[src/rtl/counter_updown_param.sv]
// Parametrised up/down counter with runtime limit, wrap/saturate boundary modes and a registered event pulse.
// Define COUNTER_UPDOWN_STICKY_OVF_EN to get a sticky ovf flag; otherwise ovf is tied to 0.
module counter_updown_param #(
  parameter int unsigned WIDTH     = 8,
  parameter int unsigned RESET_VAL = 0
) (
  input  logic             clk,
  input  logic             rst_n,
  input  logic             en,
  input  logic             clr,
  input  logic             load,
  input  logic [WIDTH-1:0] load_val,
  input  logic             up_down,
  input  logic             sat_mode,
  input  logic [WIDTH-1:0] limit,
  output logic [WIDTH-1:0] count,
  output logic             evt,
  output logic             ovf
);

  localparam logic [WIDTH-1:0] RST_COUNT = WIDTH'(RESET_VAL);

  logic [WIDTH-1:0] step_count;
  logic             at_bound;

  // Boundary test uses >= so out-of-range loaded values also hit the limit on an up step.
  always_comb begin
    step_count = count;
    at_bound   = 1'b0;
    if (up_down) begin
      if (count >= limit) begin
        at_bound   = 1'b1;
        step_count = sat_mode ? limit : '0;
      end else begin
        step_count = count + 1'b1;
      end
    end else begin
      if (count == '0) begin
        at_bound   = 1'b1;
        step_count = sat_mode ? '0 : limit;
      end else begin
        step_count = count - 1'b1;
      end
    end
  end

  always_ff @(posedge clk or negedge rst_n) begin
    if (!rst_n) begin
      count <= RST_COUNT;
      evt   <= 1'b0;
    end else if (clr) begin
      count <= '0;
      evt   <= 1'b0;
    end else if (load) begin
      count <= load_val;
      evt   <= 1'b0;
    end else if (en) begin
      count <= step_count;
      evt   <= at_bound;
    end else begin
      evt   <= 1'b0;
    end
  end

`ifdef COUNTER_UPDOWN_STICKY_OVF_EN
  always_ff @(posedge clk or negedge rst_n) begin
    if (!rst_n) begin
      ovf <= 1'b0;
    end else if (clr) begin
      ovf <= 1'b0;
    end else if (!load && en && at_bound) begin
      ovf <= 1'b1;
    end
  end
`else
  assign ovf = 1'b0;
`endif

endmodule

[config.mk]
export PLATFORM = asap7
export DESIGN_NAME = counter_updown_param
export DESIGN_NICKNAME = d
export VERILOG_FILES = /design/src/rtl/counter_updown_param.sv
export SDC_FILE = /design/constraint.sdc
export NUM_CORES = 1
export LEC_CHECK = 0
export BUFFER_PORTS_ARGS = -buffer_cell BUFx2_ASAP7_75t_R
export CORE_MARGIN = 2.5
export CORE_UTILIZATION = 45
export CORNER = BC
export DETAILED_ROUTE_END_ITERATION = 12
export PLACE_DENSITY = 0.8
export SETUP_SLACK_MARGIN = 10.0
export SYNTH_ARGS = -nofsm -noshare
export SYNTH_HDL_FRONTEND = slang
export SYNTH_SLANG_ARGS = --single-unit
export TNS_END_PERCENT = 1
[constraint.sdc]
# times in ps, capacitances in fF
create_clock -name clk -period 380 [get_ports clk]
set_clock_uncertainty 10 [all_clocks]
set_input_delay 76 -clock clk [delete_from_list [all_inputs] [get_ports clk]]
set_output_delay 76 -clock clk [all_outputs]
set_load 10 [all_outputs]
[asap7_excerpts/config.mk]
# Some lines of asap7/config.mk
# The design's config.mk overrides what is set with ?=.
export DONT_USE_CELLS          = *x1p*_ASAP7* *xp*_ASAP7*
export DONT_USE_CELLS          += SDF* ICG*
export PLACE_DENSITY ?= 0.60
export MIN_ROUTING_LAYER       ?= M2
export MIN_CLK_ROUTING_LAYER   ?= M4
export MAX_ROUTING_LAYER       ?= M7
[asap7_excerpts/tech.lef]
# Some lines of asap7/lef/asap7_tech_1x_201209.lef
LAYER M1
  TYPE ROUTING ;
  DIRECTION VERTICAL ;
  PITCH 0.036 ;
  WIDTH 0.018 ;
END M1
LAYER M2
  TYPE ROUTING ;
  DIRECTION HORIZONTAL ;
  WIDTH 0.018 ;
  PITCH 0.045 0.036 ;
END M2
LAYER M3
  TYPE ROUTING ;
  DIRECTION VERTICAL ;
  PITCH 0.036 ;
  WIDTH 0.018 ;
END M3
LAYER M4
  TYPE ROUTING ;
  DIRECTION HORIZONTAL ;
  PITCH 0.048 ;
  WIDTH 0.024 ;
END M4
LAYER M5
  TYPE ROUTING ;
  DIRECTION VERTICAL ;
  PITCH 0.048 ;
  WIDTH 0.024 ;
END M5
LAYER M6
  TYPE ROUTING ;
  DIRECTION HORIZONTAL ;
  PITCH 0.064 ;
  WIDTH 0.032 ;
END M6
LAYER M7
  TYPE ROUTING ;
  DIRECTION VERTICAL ;
  PITCH 0.064 ;
  WIDTH 0.032 ;
  TYPE ROUTING ;
  DIRECTION VERTICAL ;
END M7
# Some lines of asap7/lef/asap7sc7p5t_28_R_1x_220121a.lef
SITE asap7sc7p5t
  CLASS CORE ;
  SIZE 0.054 BY 0.270 ;
END asap7sc7p5t
[asap7_excerpts/setRC.tcl]
# Some lines of asap7/setRC.tcl
# Resistance in kohm and capacitance in fF, per um of wire. Final timing uses extracted values instead.
set_layer_rc -layer M2 -resistance 4.62311E-02 -capacitance 1.84542E-01
set_layer_rc -layer M3 -resistance 3.63251E-02 -capacitance 1.53955E-01
set_layer_rc -layer M4 -resistance 2.03083E-02 -capacitance 1.89434E-01
set_layer_rc -layer M5 -resistance 1.93005E-02 -capacitance 1.71593E-01
set_layer_rc -layer M6 -resistance 1.18619E-02 -capacitance 1.76146E-01
set_layer_rc -layer M7 -resistance 1.25311E-02 -capacitance 1.47030E-01
set_wire_rc -signal -resistance 3.23151E-02 -capacitance 1.73323E-01
set_wire_rc -clock -resistance 5.13971E-02 -capacitance 1.44549E-01
[asap7_excerpts/cells.lib]
/* Excerpt of the cell library that the flow read, with its values unchanged. Cells: for some kinds
   of gate, the type with the most total area after synthesis of the first run. It also covers part
   of the worst setup path after layout of the first run. Delay tables are given for some arcs of
   that path, cut to the rows and columns near its slews and loads. Where several tables fit an
   arc's edges, the slowest sets its delay; tables that set no delay on this path are left out. The
   other tables are samples, cut to their first index points. Units and nominal conditions, the same
   in each file, are given once. Everything else is left out. */
/* asap7/lib/NLDM/asap7sc7p5t_AO_RVT_FF_nldm_211120.lib.gz */
library (asap7sc7p5t_AO_RVT_FF_nldm_211120) {
  delay_model : table_lookup;
  capacitive_load_unit (1,ff);
  leakage_power_unit : "1pW";
  time_unit : "1ps";
  voltage_unit : "1V";
  input_threshold_pct_fall : 50;
  input_threshold_pct_rise : 50;
  nom_temperature : 0;
  nom_voltage : 0.77;
  output_threshold_pct_fall : 50;
  output_threshold_pct_rise : 50;
  slew_lower_threshold_pct_fall : 10;
  slew_lower_threshold_pct_rise : 10;
  slew_upper_threshold_pct_fall : 90;
  slew_upper_threshold_pct_rise : 90;
  operating_conditions (PVT_0P77V_0C) {
    process : 1;
    temperature : 0;
    voltage : 0.77;
  }
  lu_table_template (delay_template_7x7_x1) {
    variable_1 : input_net_transition;
    variable_2 : total_output_net_capacitance;
  }
  cell (AO21x1_ASAP7_75t_R) {
    area : 0.08748;
    leakage_power () {
      value : 82.0151;
    }
    pin (Y) {
      direction : output;
      function : "(A1 * A2) + (B)";
    }
    pin (A1) {
      direction : input;
      capacitance : 0.620008;
    }
    pin (A2) {
      direction : input;
      capacitance : 0.634173;
    }
    pin (B) {
      direction : input;
      capacitance : 0.634463;
    }
  }
  cell (AO221x2_ASAP7_75t_R) {
    area : 0.16038;
    pin (Y) {
      direction : output;
      function : "(A1 * A2) + (B1 * B2) + (C)";
      timing () {
        related_pin : "C";
        timing_sense : positive_unate;
        timing_type : combinational;
        when : "(A1 * !A2 * B1 * !B2)";
        cell_fall (delay_template_7x7_x1) {
          index_1 ("5, 10, 20");
          index_2 ("1.44, 2.88");
          values ( \
            "25.6064, 28.5583", \
            "26.7387, 29.6882", \
            "28.9955, 31.9456" \
          );
        }
      }
    }
    pin (A1) {
      direction : input;
      capacitance : 0.523944;
    }
    pin (A2) {
      direction : input;
      capacitance : 0.489429;
    }
    pin (B1) {
      direction : input;
      capacitance : 0.570629;
    }
    pin (B2) {
      direction : input;
      capacitance : 0.537131;
    }
    pin (C) {
      direction : input;
      capacitance : 0.533998;
    }
  }
}
/* asap7/lib/NLDM/asap7sc7p5t_OA_RVT_FF_nldm_211120.lib.gz */
library (asap7sc7p5t_OA_RVT_FF_nldm_211120) {
  lu_table_template (delay_template_7x7_x1) {
    variable_1 : input_net_transition;
    variable_2 : total_output_net_capacitance;
  }
  cell (OA211x2_ASAP7_75t_R) {
    area : 0.11664;
    leakage_power () {
      value : 109.87;
    }
    pin (Y) {
      direction : output;
      function : "(A1 * B * C) + (A2 * B * C)";
      timing () {
        related_pin : "A1";
        timing_sense : positive_unate;
        timing_type : combinational;
        cell_fall (delay_template_7x7_x1) {
          index_1 ("20, 40, 80");
          index_2 ("1.44, 2.88");
          values ( \
            "25.5373, 28.3181", \
            "29.6306, 32.4652", \
            "35.9326, 38.8888" \
          );
        }
      }
    }
    pin (A1) {
      direction : input;
      capacitance : 0.541166;
    }
    pin (A2) {
      direction : input;
      capacitance : 0.570419;
    }
    pin (B) {
      direction : input;
      capacitance : 0.437017;
    }
    pin (C) {
      direction : input;
      capacitance : 0.447261;
    }
  }
}
/* asap7/lib/NLDM/asap7sc7p5t_SIMPLE_RVT_FF_nldm_211120.lib.gz */
library (asap7sc7p5t_SIMPLE_RVT_FF_nldm_250407) {
  lu_table_template (delay_template_7x7) {
    variable_1 : input_net_transition;
    variable_2 : total_output_net_capacitance;
  }
  cell (AND2x2_ASAP7_75t_R) {
    area : 0.08748;
    cell_leakage_power : 91.3895;
    leakage_power () {
      value : 91.3895;
    }
    pin (Y) {
      direction : output;
      function : "(A * B)";
      timing () {
        related_pin : "A";
        timing_sense : positive_unate;
        timing_type : combinational;
        cell_fall (delay_template_7x7) {
          index_1 ("20, 40, 80, 160");
          index_2 ("1.44, 2.88");
          values ( \
            "19.8157, 22.0731", \
            "25.0816, 27.4386", \
            "32.54, 35.0937", \
            "43.3031, 46.1448" \
          );
        }
      }
    }
    pin (A) {
      direction : input;
      capacitance : 0.565527;
    }
    pin (B) {
      direction : input;
      capacitance : 0.577011;
    }
  }
  cell (NOR2x1_ASAP7_75t_R) {
    area : 0.08748;
    pin (Y) {
      direction : output;
      function : "(!A * !B)";
      timing () {
        related_pin : "A";
        timing_sense : negative_unate;
        timing_type : combinational;
        cell_fall (delay_template_7x7) {
          index_1 ("20, 40, 80");
          index_2 ("2.88, 5.76");
          values ( \
            "16.8839, 23.7075", \
            "21.8466, 29.9675", \
            "28.4973, 39.1519" \
          );
        }
      }
    }
    pin (A) {
      direction : input;
      capacitance : 1.08944;
    }
    pin (B) {
      direction : input;
      capacitance : 1.10419;
    }
  }
  cell (OR5x1_ASAP7_75t_R) {
    area : 0.11664;
    pin (Y) {
      direction : output;
      function : "(A) + (B) + (C) + (D) + (E)";
      timing () {
        related_pin : "C";
        timing_sense : positive_unate;
        timing_type : combinational;
        cell_fall (delay_template_7x7) {
          index_1 ("5, 10");
          index_2 ("0.72, 1.44, 2.88");
          values ( \
            "29.7342, 32.9143, 38.0693", \
            "30.6795, 33.8577, 39.0094" \
          );
        }
      }
    }
    pin (A) {
      direction : input;
      capacitance : 0.56734;
    }
    pin (B) {
      direction : input;
      capacitance : 0.522478;
    }
    pin (C) {
      direction : input;
      capacitance : 0.520474;
    }
    pin (D) {
      direction : input;
      capacitance : 0.52088;
    }
    pin (E) {
      direction : input;
      capacitance : 0.561649;
    }
  }
}
/* asap7/lib/NLDM/asap7sc7p5t_SEQ_RVT_FF_nldm_220123.lib */
library (asap7sc7p5t_SEQ_RVT_FF_nldm_220123) {
  power_lut_template (passive_power_template_7x1) {
    variable_1 : input_transition_time;
  }
  cell (DFFASRHQNx1_ASAP7_75t_R) {
    area : 0.37908;
    leakage_power () {
      value : 190.671;
    }
    pin (QN) {
      direction : output;
      function : "IQN";
    }
    pin (CLK) {
      direction : input;
      capacitance : 0.503152;
      internal_power () {
        when : "(!D * !RESETN * !SETN * !QN)";
        rise_power (passive_power_template_7x1) {
          index_1 ("5, 10");
          values ( \
            "0.3345, 0.32966" \
          );
        }
      }
    }
    pin (D) {
      direction : input;
      capacitance : 0.623429;
    }
    pin (RESETN) {
      direction : input;
      capacitance : 0.802909;
    }
    pin (SETN) {
      direction : input;
      capacitance : 1.16446;
    }
    ff (IQN,IQNN) {
      clear : "!SETN";
      clocked_on : "CLK";
      next_state : "!D";
      preset : "!RESETN";
    }
  }
}
### Yosys cells after proc, flatten, opt, wreduce, memory -nomap -nowiden

Cells that the tools add are included.

* register bits after elaboration: 9
* input port bits: 23
* output and inout port bits: 10
* logic and storage cells: 21

* add/subtract/negate cells: 2
* order comparisons: 1
* multiplexer cells: 14
* reduce and logical (&&, ||, !) cells: 2

Operator list (count)
* 8-bit 2-to-1 mux: 8
* 8-bit by 1-bit adder with 8-bit output (second input constant): 1
* 8-bit >= comparator: 1
* 8-bit logical NOT: 1
* 8-bit by 1-bit subtractor with 8-bit output (second input constant): 1
* 1-bit 2-to-1 mux: 6
* 3-bit nonzero test: 1

### Logic depth before layout (Yosys ltp)

Gate-level depths: netlist of the first run.

* depth after elaboration: 6
* gate-level depth with buffers: 8
* mapped depth without buffers: 6

### Least setup slack after synthesis of the first run

No wires, ideal clock.

* path type: input to register
* from: input port load
* to: register count[2]
* library setup time: 6.0 ps
* arrival: 224.7 ps
* required time: 364.0 ps
* setup slack: 139.3 ps
* stages: 8
* path buffers: 2
* path through: BUFx3 > INVx1 > AND3x1 > BUFx3 > NOR2x1 > OA21x2 > AND2x2 > AO222x2

* word-level cells in the longest chain between the ends: 2
* elaborated cells between the ends (all ways): 3
* those cells by class: mux: 2; reduce/logical: 1

RTL lines
* start, declared: line 11 `input logic load,`
* 8-bit 2-to-1 mux: line 54 `end else if (load) begin`
* 8-bit 2-to-1 mux: line 51 `end else if (clr) begin`
* end signal, assigned: line 55 `count <= load_val;`
* end signal, assigned: line 58 `count <= step_count;`
* end, declared: line 16 `output logic [WIDTH-1:0] count,`

Several ways; a longest one is shown, not always the timed one.
A chain may end at the register's enable or synchronous reset.

### Final worst setup path of the first run

* from: register count[5]
* to: register count[5]

* word-level cells in the longest chain between the ends: 6
* elaborated cells between the ends (all ways): 10
* those cells by class: add/sub: 2; order compare: 1; mux: 6; reduce/logical: 1

RTL lines
* 8-bit by 1-bit subtractor with 8-bit output (tied with other cells): line 42 `step_count = count - 1'b1;`
* 8-bit 2-to-1 mux, on equally long branches: line 38, 31
* 8-bit 2-to-1 mux *: line 30 `if (up_down) begin`
* 8-bit 2-to-1 mux *: line 57 `end else if (en) begin`
* 8-bit 2-to-1 mux *: line 54
* 8-bit 2-to-1 mux *: line 51

Mark *: on every way between the ends. The rest lies on a longest branch, timed or not. The select of a mux whose other input is x is not followed.

### Use of the excerpt's cells after synthesis of the first run

Cells by type
* DFFASRHQNx1: count 9, total area 3.412 sq um
* AO21x1: count 16, total area 1.400 sq um
* AND2x2: count 12, total area 1.050 sq um
* OA211x2: count 8, total area 0.933 sq um
* NOR2x1: count 8, total area 0.700 sq um
* AO221x2: count 1, total area 0.160 sq um
* OR5x1: count 1, total area 0.117 sq um
* other types (29): count 99, total area 10.716 sq um
* all cells: count 154, total area 18.487 sq um

### Cell delays on the worst setup path of the routed design of the first run

Loads are pin plus wire capacitance. Wire resistance can move a delay away from a plain table lookup.

* path type: register to register
* clock arrival at the launching flip-flop: 28.0 ps

Arcs
* DFFASRHQNx1: timing arc CLK->QN, transitions rise->fall, input wire delay 0.0 ps, input slew 12.1 ps, load capacitance 8.95 fF, arc delay 65.9 ps
* AND2x2: timing arc A->Y, transitions fall->fall, input wire delay 2.2 ps, input slew 60.0 ps, load capacitance 1.30 fF, arc delay 28.6 ps
* OR5x1: timing arc C->Y, transitions fall->fall, input wire delay 0.1 ps, input slew 8.6 ps, load capacitance 1.38 fF, arc delay 33.3 ps
* AOI21x1: timing arc B->Y, transitions fall->rise, input wire delay 0.1 ps, input slew 15.0 ps, load capacitance 10.07 fF, arc delay 34.1 ps
* NOR2x1: timing arc A->Y, transitions rise->fall, input wire delay 1.0 ps, input slew 64.9 ps, load capacitance 5.56 fF, arc delay 34.9 ps
* OA211x2: timing arc A1->Y, transitions fall->fall, input wire delay 0.3 ps, input slew 43.5 ps, load capacitance 0.96 fF, arc delay 29.2 ps
* AO221x2: timing arc C->Y, transitions fall->fall, input wire delay 0.1 ps, input slew 9.9 ps, load capacitance 0.81 fF, arc delay 25.4 ps

* arrival: 283.1 ps
* required time: 394.9 ps
* setup slack: 111.8 ps

==> results.txt, run 1 <==
pin count of the biggest net entering global routing: 13
CTS tree: built
Post-Route Utilization: 0.570
Peak VDD IR: 1.75 mV
fin crit share: 0.706
via/cell ratio: 6.61
most common flop cell mapped by yosys: DFFASRHQNx1
Total Neg Setup Slack: 0 ps
crit start category: flop
Mapped Avg Cell Area: 0.120 um^2
RR Endpoint: count[5]
kind of cell adding the most delay to the critical path: simple AND/OR/NAND/NOR gates
crit path max-delay cell type: DFFASRHQNx1
layout cell share with drive strength beyond 1: 0.470
total length of routed wires: 445 um
NetSw: 0.0675 mW
Die Y: 11.4 um
Sw Ratio: 0.441
gr usage total: 0.0405
I/O pins: 33
WP data required: 395 ps
clk sinks: 9
Seq/Total Area, Yosys: 0.185
number of H-tree levels: 1
status: complete, no violations
CTS Buf Count: 3
Hold Slack: 34.3 ps
via count: 1514
Slew headroom: 0.794
slowest stage delay, CP: 66 ps
CP Buf/Inv Count: 0
crit path time final: 268 ps
crit-path cells: AND2x2, OR5x1, AOI21x1, NOR2x1, OA211x2, AO221x2
initial core utilization: 0.493
Max Cap Viol: 0
grt ovf: 0
port bufs: 31
DRT Pass-1 Iters: 3
Die Wd: 11.4 um
worst reg2reg setup slack: 112 ps
root buf cell: BUFx2
Reg power frac: 0.250
RD Place Congestion: 0.525
Post-DP HPWL: 381 um
Worst EP arrival: 283 ps
Final setup viols: 0
HP Class: input pin to async pin
# DRC: 0
Post-synth ARST share: 1.00
Worst Path Max Fanout: 12
post-CTS setup buffer count: 0
filler cell count: 202
Synth Instances: 154
Post-Syn Area: 18.5 um^2
Fin. Hold Viols: 0
Critical R2R Launch: count[5]
FF-to-FF path depth: 6
Cell Pwr Density: 7160 nW/um^2
Slew Limit Fails: 0
Int Pwr: 0.0857 mW
Leak: 12.1 nW
final worst slack: 112 ps
Max Freq: 3.73 GHz
DRT iter0 DRCs: 50
YS warnings: 1
clock share of power: 0.166
number of global-route vias before repair: 1463
# nets final: 209
post_cts resized: 0
die area: 130 um^2
antenna cells: 0
CP Capture Type: flop
Power Total: 0.153 mW
post-DR wirelength/cell: 1.94 um
post-route ant nets: 0
Core ar.: 37.5 um^2
row count: 22
library cells used by synthesis: 36
RSZ-0062 raised after global routing: no
first-pass GRT wire length: 711 um
combinational cell fraction of total power: 0.584
synth-to-layout area growth: 15.7%
Placement Setup Slack: 93.4 ps
Clk Latency, worst-skew pair: 28 ps
kind of critical path: flop to flop
CTS Hold Bufs: 0
Worst-Margin Slew: 66.1 ps
Clock Pin Slew Worst Setup and Hold Paths: 12 ps
register bit total from synthesis: 9
clock buffer depth: 2
layout by cell type, fill, tap and decap left out:
cell / netlist / final
BUFx2: 2 / 35
AO21x1: 16 / 16
INVx1: 15 / 15
AND2x2: 12 / 12
AND3x1: 10 / 10
DFFASRHQNx1: 9 / 9
TIEHIx1: 1 / 9
OA211x2: 8 / 8
NOR2x1: 8 / 8
OA21x2: 8 / 8
OR3x1: 6 / 6
OR2x2: 5 / 5
XNOR2x2: 5 / 5
AO211x2: 4 / 4
AOI21x1: 4 / 4
OAI21x1: 4 / 4
NAND2x1: 3 / 3
XNOR2x1: 3 / 3
OR4x1: 3 / 3
AO32x1: 3 / 3
OA22x2: 2 / 2
OA222x2: 2 / 2
AND5x2: 1 / 1
OR2x4: 1 / 1
AO22x1: 1 / 1
OR5x1: 1 / 1
MAJx2: 1 / 1
AO222x2: 1 / 1
XOR2x2: 1 / 1
AND4x1: 1 / 1
AOI211x1: 1 / 1
AO221x2: 1 / 1
TIELOx1: 1 / 1
metal layers:
layer	routed length (um)	track usage
M6	0	0
M4	33	0.00747
M7	0	0
M3	223	0.0820
M2	152	0.0803
M5	36	0.0268
state kept, by name (all words and copies together) (netlist names):
signal,count
count,8
evt,1
power groups by stage:
stage          clock network (mW)  registers, mW  logic (mW)
6_report                   0.0255         0.0384      0.0894
5_1_grt                    0.0268         0.0387      0.0929
4_1_cts                    0.0256         0.0381      0.0895
3_5_place_dp                    0         0.0386      0.0893
3_3_place_gp                    0         0.0384      0.0885
2_1_floorplan                   0         0.0329      0.0834
kinds of logic after synthesis:
kind of cell | synth area share
compound gates | 0.360
simple gates | 0.259
buf+inv | 0.105
xor+xnor | 0.0804
flops | 0.185
other cells | 0.00473
fa+ha+maj | 0.00710
synth_stat cells (all sizes together), types with 2 or more instances:
library cell / n / area [um^2]
AO21: 16 / 1.40
INV: 15 / 0.656
AND2: 12 / 1.05
BUF: 12 / 1.28
AND3: 10 / 0.875
DFFASRHQN: 9 / 3.41
NOR2: 8 / 0.700
OA211: 8 / 0.933
OA21: 8 / 0.816
XNOR2: 8 / 1.33
OR2: 6 / 0.554
OR3: 6 / 0.525
AO211: 4 / 0.933
AOI21: 4 / 0.467
OAI21: 4 / 0.467
AO32: 3 / 0.350
NAND2: 3 / 0.262
OR4: 3 / 0.306
OA222: 2 / 0.350
OA22: 2 / 0.292
cell type report:
cell class | count | area (um^2) | share of cell area
tie cells | 10 | 0.437 | 0.0204
clock buffers | 4 | 0.292 | 0.0136
repair buffers | 31 | 2.26 | 0.106
inverters | 15 | 0.656 | 0.0307
flip-flops and latches | 9 | 3.41 | 0.160
multi-input cells | 116 | 13.0 | 0.610
well taps | 44 | 1.28 | 0.0600
worst max path at each step:
stage | start | to | slack [ps] | depth (start not counted)
after floorplan | load | count[2] | 139 | 8
after global placement | limit[7] | count[5] | 98 | 7
after detailed placement | limit[7] | count[5] | 93 | 7
after CTS | count[5] | count[5] | 115 | 6
after global routing | count[5] | count[2] | 104 | 6
final | count[5] | count[5] | 112 | 6
metrics by stage:
step	area [um^2]	instances
6_report	21.4	229
5_1_grt	21.4	229
4_1_cts	21.4	229
3_5_place_dp	21.1	225
3_3_place_gp	21.1	225
2_1_floorplan	18.8	162
Note: power is estimated with default switching activity, not from simulation.
==> inputs of run 2 (changes only) <==
--- a/config.mk
+++ b/config.mk
@@ -10,7 +10,7 @@
 export CORE_UTILIZATION = 45
 export CORNER = BC
 export DETAILED_ROUTE_END_ITERATION = 12
-export PLACE_DENSITY = 0.8
+export PLACE_DENSITY = 0.83
 export SETUP_SLACK_MARGIN = 10.0
 export SYNTH_ARGS = -nofsm -noshare
 export SYNTH_HDL_FRONTEND = slang
==> constraint.sdc (replaced) <==
# times in ps, capacitances in fF
create_clock -name clk -period 223 [get_ports clk]
set_clock_uncertainty 10 [all_clocks]
set_input_delay 44.6 -clock clk [delete_from_list [all_inputs] [get_ports clk]]
set_output_delay 44.6 -clock clk [all_outputs]
set_load 10 [all_outputs]
==> results.txt, run 2 (synthesis results as in run 1) <==
status: finished with violations
failing checks: negative setup slack
Post-DP HPWL: 400 um (+5.0%)
critical path launch point: count[3]
via count: 1650 (+9.0%)
via/cell ratio: 6.47 (-2.1%)
antenna cells: 0 (unchanged)
slowest stage delay, CP: 59 ps (-7 ps)
DRT iter0 DRCs: 24 (-52%)
worst reg2reg setup slack: -2 ps (-114 ps)
Max Freq: 4.44 GHz (+19%)
# nets final: 235 (+12%)
Slew Limit Fails: 0 (unchanged)
Fin. Hold Viols: 0 (unchanged)
kind of cell adding the most delay to the critical path: compound AO/OA/AOI/OAI gates
fin crit share: 1.01 (+0.304)
total length of routed wires: 474 um (+6.5%)
post-DR wirelength/cell: 1.86 um (-4.3%)
CTS Hold Bufs: 0 (unchanged)
biggest regs: count (8), evt (1)
initial core utilization: 0.493 (unchanged)
number of flip-flops in the largest register: 8 (unchanged)
Core ar.: 37.5 um^2 (unchanged)
commonest non-fill, non-tap cell in the layout: BUFx2
grt ovf: 0 (unchanged)
CP Capture Type: flop
crit path time final: 225 ps (-43.1 ps)
# DRC: 0 (unchanged)
Seq. cell area: 3.41 um^2 (unchanged)
Die Y: 11.4 um (unchanged)
Clk Latency, worst-skew pair: 29 ps (about the same)
first-pass GRT wire length: 724 um (+1.8%)
Cells after DPL: 247 (+9.8%)
synth-to-layout area growth: 29.6%
Post-Route Utilization: 0.638 (+0.0684)
CP Buf/Inv Count: 1 (+1)
CTS Buf Count: 3 (unchanged)
area of the multi-input gates: 13.1 um^2 (+0.56%)
crit path max-delay cell type: DFFASRHQNx1
CTS tree: built
commonest non-fill, non-tap cells in the layout: BUFx2 (36), BUFx3 (21), AO21x1 (16)
layout cell share with drive strength beyond 1: 0.545 (+0.0748)
I/O pins: 33 (unchanged)
filler cell count: 207 (+2.5%)
Worst EP arrival: 240 ps (-44 ps)
post-route ant nets: 0 (unchanged)
gr usage total: 0.0424 (+0.00182)
Power Total: 0.288 mW (+88%)
register name with the most flops: count
RD Place Congestion: 0.501 (-4.6%)
Die Wd: 11.4 um (unchanged)
kind of critical path: flop to flop
Leak: 14.9 nW (+23%)
die area: 130 um^2 (unchanged)
root buf cell: BUFx2
crit path capture: count[5]
number of H-tree levels: 1 (unchanged)
final worst slack: -2.17 ps (-114 ps)
Peak VDD IR: 3.06 mV (+75%)
WP data required: 237 ps (-157 ps)
DRT Pass-1 Iters: 2 (-1)
Max Cap Viol: 0 (unchanged)
row count: 22 (unchanged)
pin count of the biggest net entering global routing: 12 (-1)
clock buffer depth: 2 (unchanged)
Non-Filler Instances: 255 (+11%)
Cell Pwr Density: 12000 nW/um^2 (+68%)
Worst Path Max Fanout: 6 (-6)
HP Class: input pin to async pin
Placement Setup Slack: -8.70 ps (-102 ps)
number of global-route vias before repair: 1497 (+2.3%)
clk sinks: 9 (unchanged)
RSZ-0062 raised after global routing: yes
Clock Pin Slew Worst Setup and Hold Paths: 14 ps (+2 ps)
Worst-Margin Slew: 67.9 ps (+1.82 ps)
Critical R2R Launch: count[3]
crit start category: flop
Final setup viols: 5 (+5)
FF-to-FF path depth: 7 (+1)
critical path depth: 7 (+1)
RR Endpoint: count[5]
crit-path cells: AO22x2, AO211x2, AOI21x1, BUFx6f, OR4x1, OA211x2, AO221x2
port bufs: 31 (unchanged)
Slew headroom: 0.788 (-0.00568)
Hold Slack: 3.15 ps (-31.2 ps)
[run 2: changes by cell type in the layout (fill, tap and decap cells not counted), sizes merged]
| cell | change |
|---|---|
| BUF | +26 |
[run 2: stage by stage]
step                area, um^2  TNS, ps
finish                    24.0    -5.30
global route              24.0    -20.0
CTS                       23.8   -0.566
detailed placement        23.3    -28.0
global placement          23.3    -14.6
floorplan                 18.8        0
[run 2: routing by layer]
| layer | track usage | part of all wire | wire length [um] | vias up |
|---|---|---|---|---|
| M7 | 0 | 0 | 0 | - |
| M6 | 0 | 0 | 0 | 0 |
| M5 | 0.0284 | 0.080 | 38 | 2 |
| M4 | 0.0108 | 0.11 | 50 | 30 |
| M3 | 0.0802 | 0.47 | 221 | 125 |
| M2 | 0.0874 | 0.34 | 163 | 842 |
| M1 | - | - | - | 651 |
[run 2: report_power, final]
part,switching (mW),internal [mW],total (mW)
sequential,0.00698,0.0493,0.0563
combinational,0.0943,0.0917,0.186
clock,0.0217,0.0237,0.0455
total,0.123,0.165,0.288
[run 2: what timing repair did]
| action | in CTS | in global routing |
|---|---|---|
| gates cloned | 1 | 0 |
| setup buffers | 1 | 2 |
| setup endpoints to repair | 8 | 8 |
| pin swaps | 16 | 12 |
| gates resized for setup | 1 | 1 |
[run 2: how the worst min path moves through the flow]
stage / end / start / slack, ps / cells past startpoint
4_1_cts: count[4] / rst_n / 4 / 1
6_report: count[6] / rst_n / 3 / 1
5_1_grt: count[6] / rst_n / 3 / 1
3_5_place_dp: count[6] / rst_n / 40 / 1
3_3_place_gp: count[6] / rst_n / 40 / 1
2_1_floorplan: count[0] / rst_n / 18 / 0
[run 2: layout make-up]
class / count / share of cell area
tie cells: 10 / 0.0183
well taps: 44 / 0.0536
flip-flops and latches: 9 / 0.142
repair buffers: 57 / 0.198
multi-input cells: 116 / 0.548
clock buffers: 4 / 0.0122
inverters: 15 / 0.0274
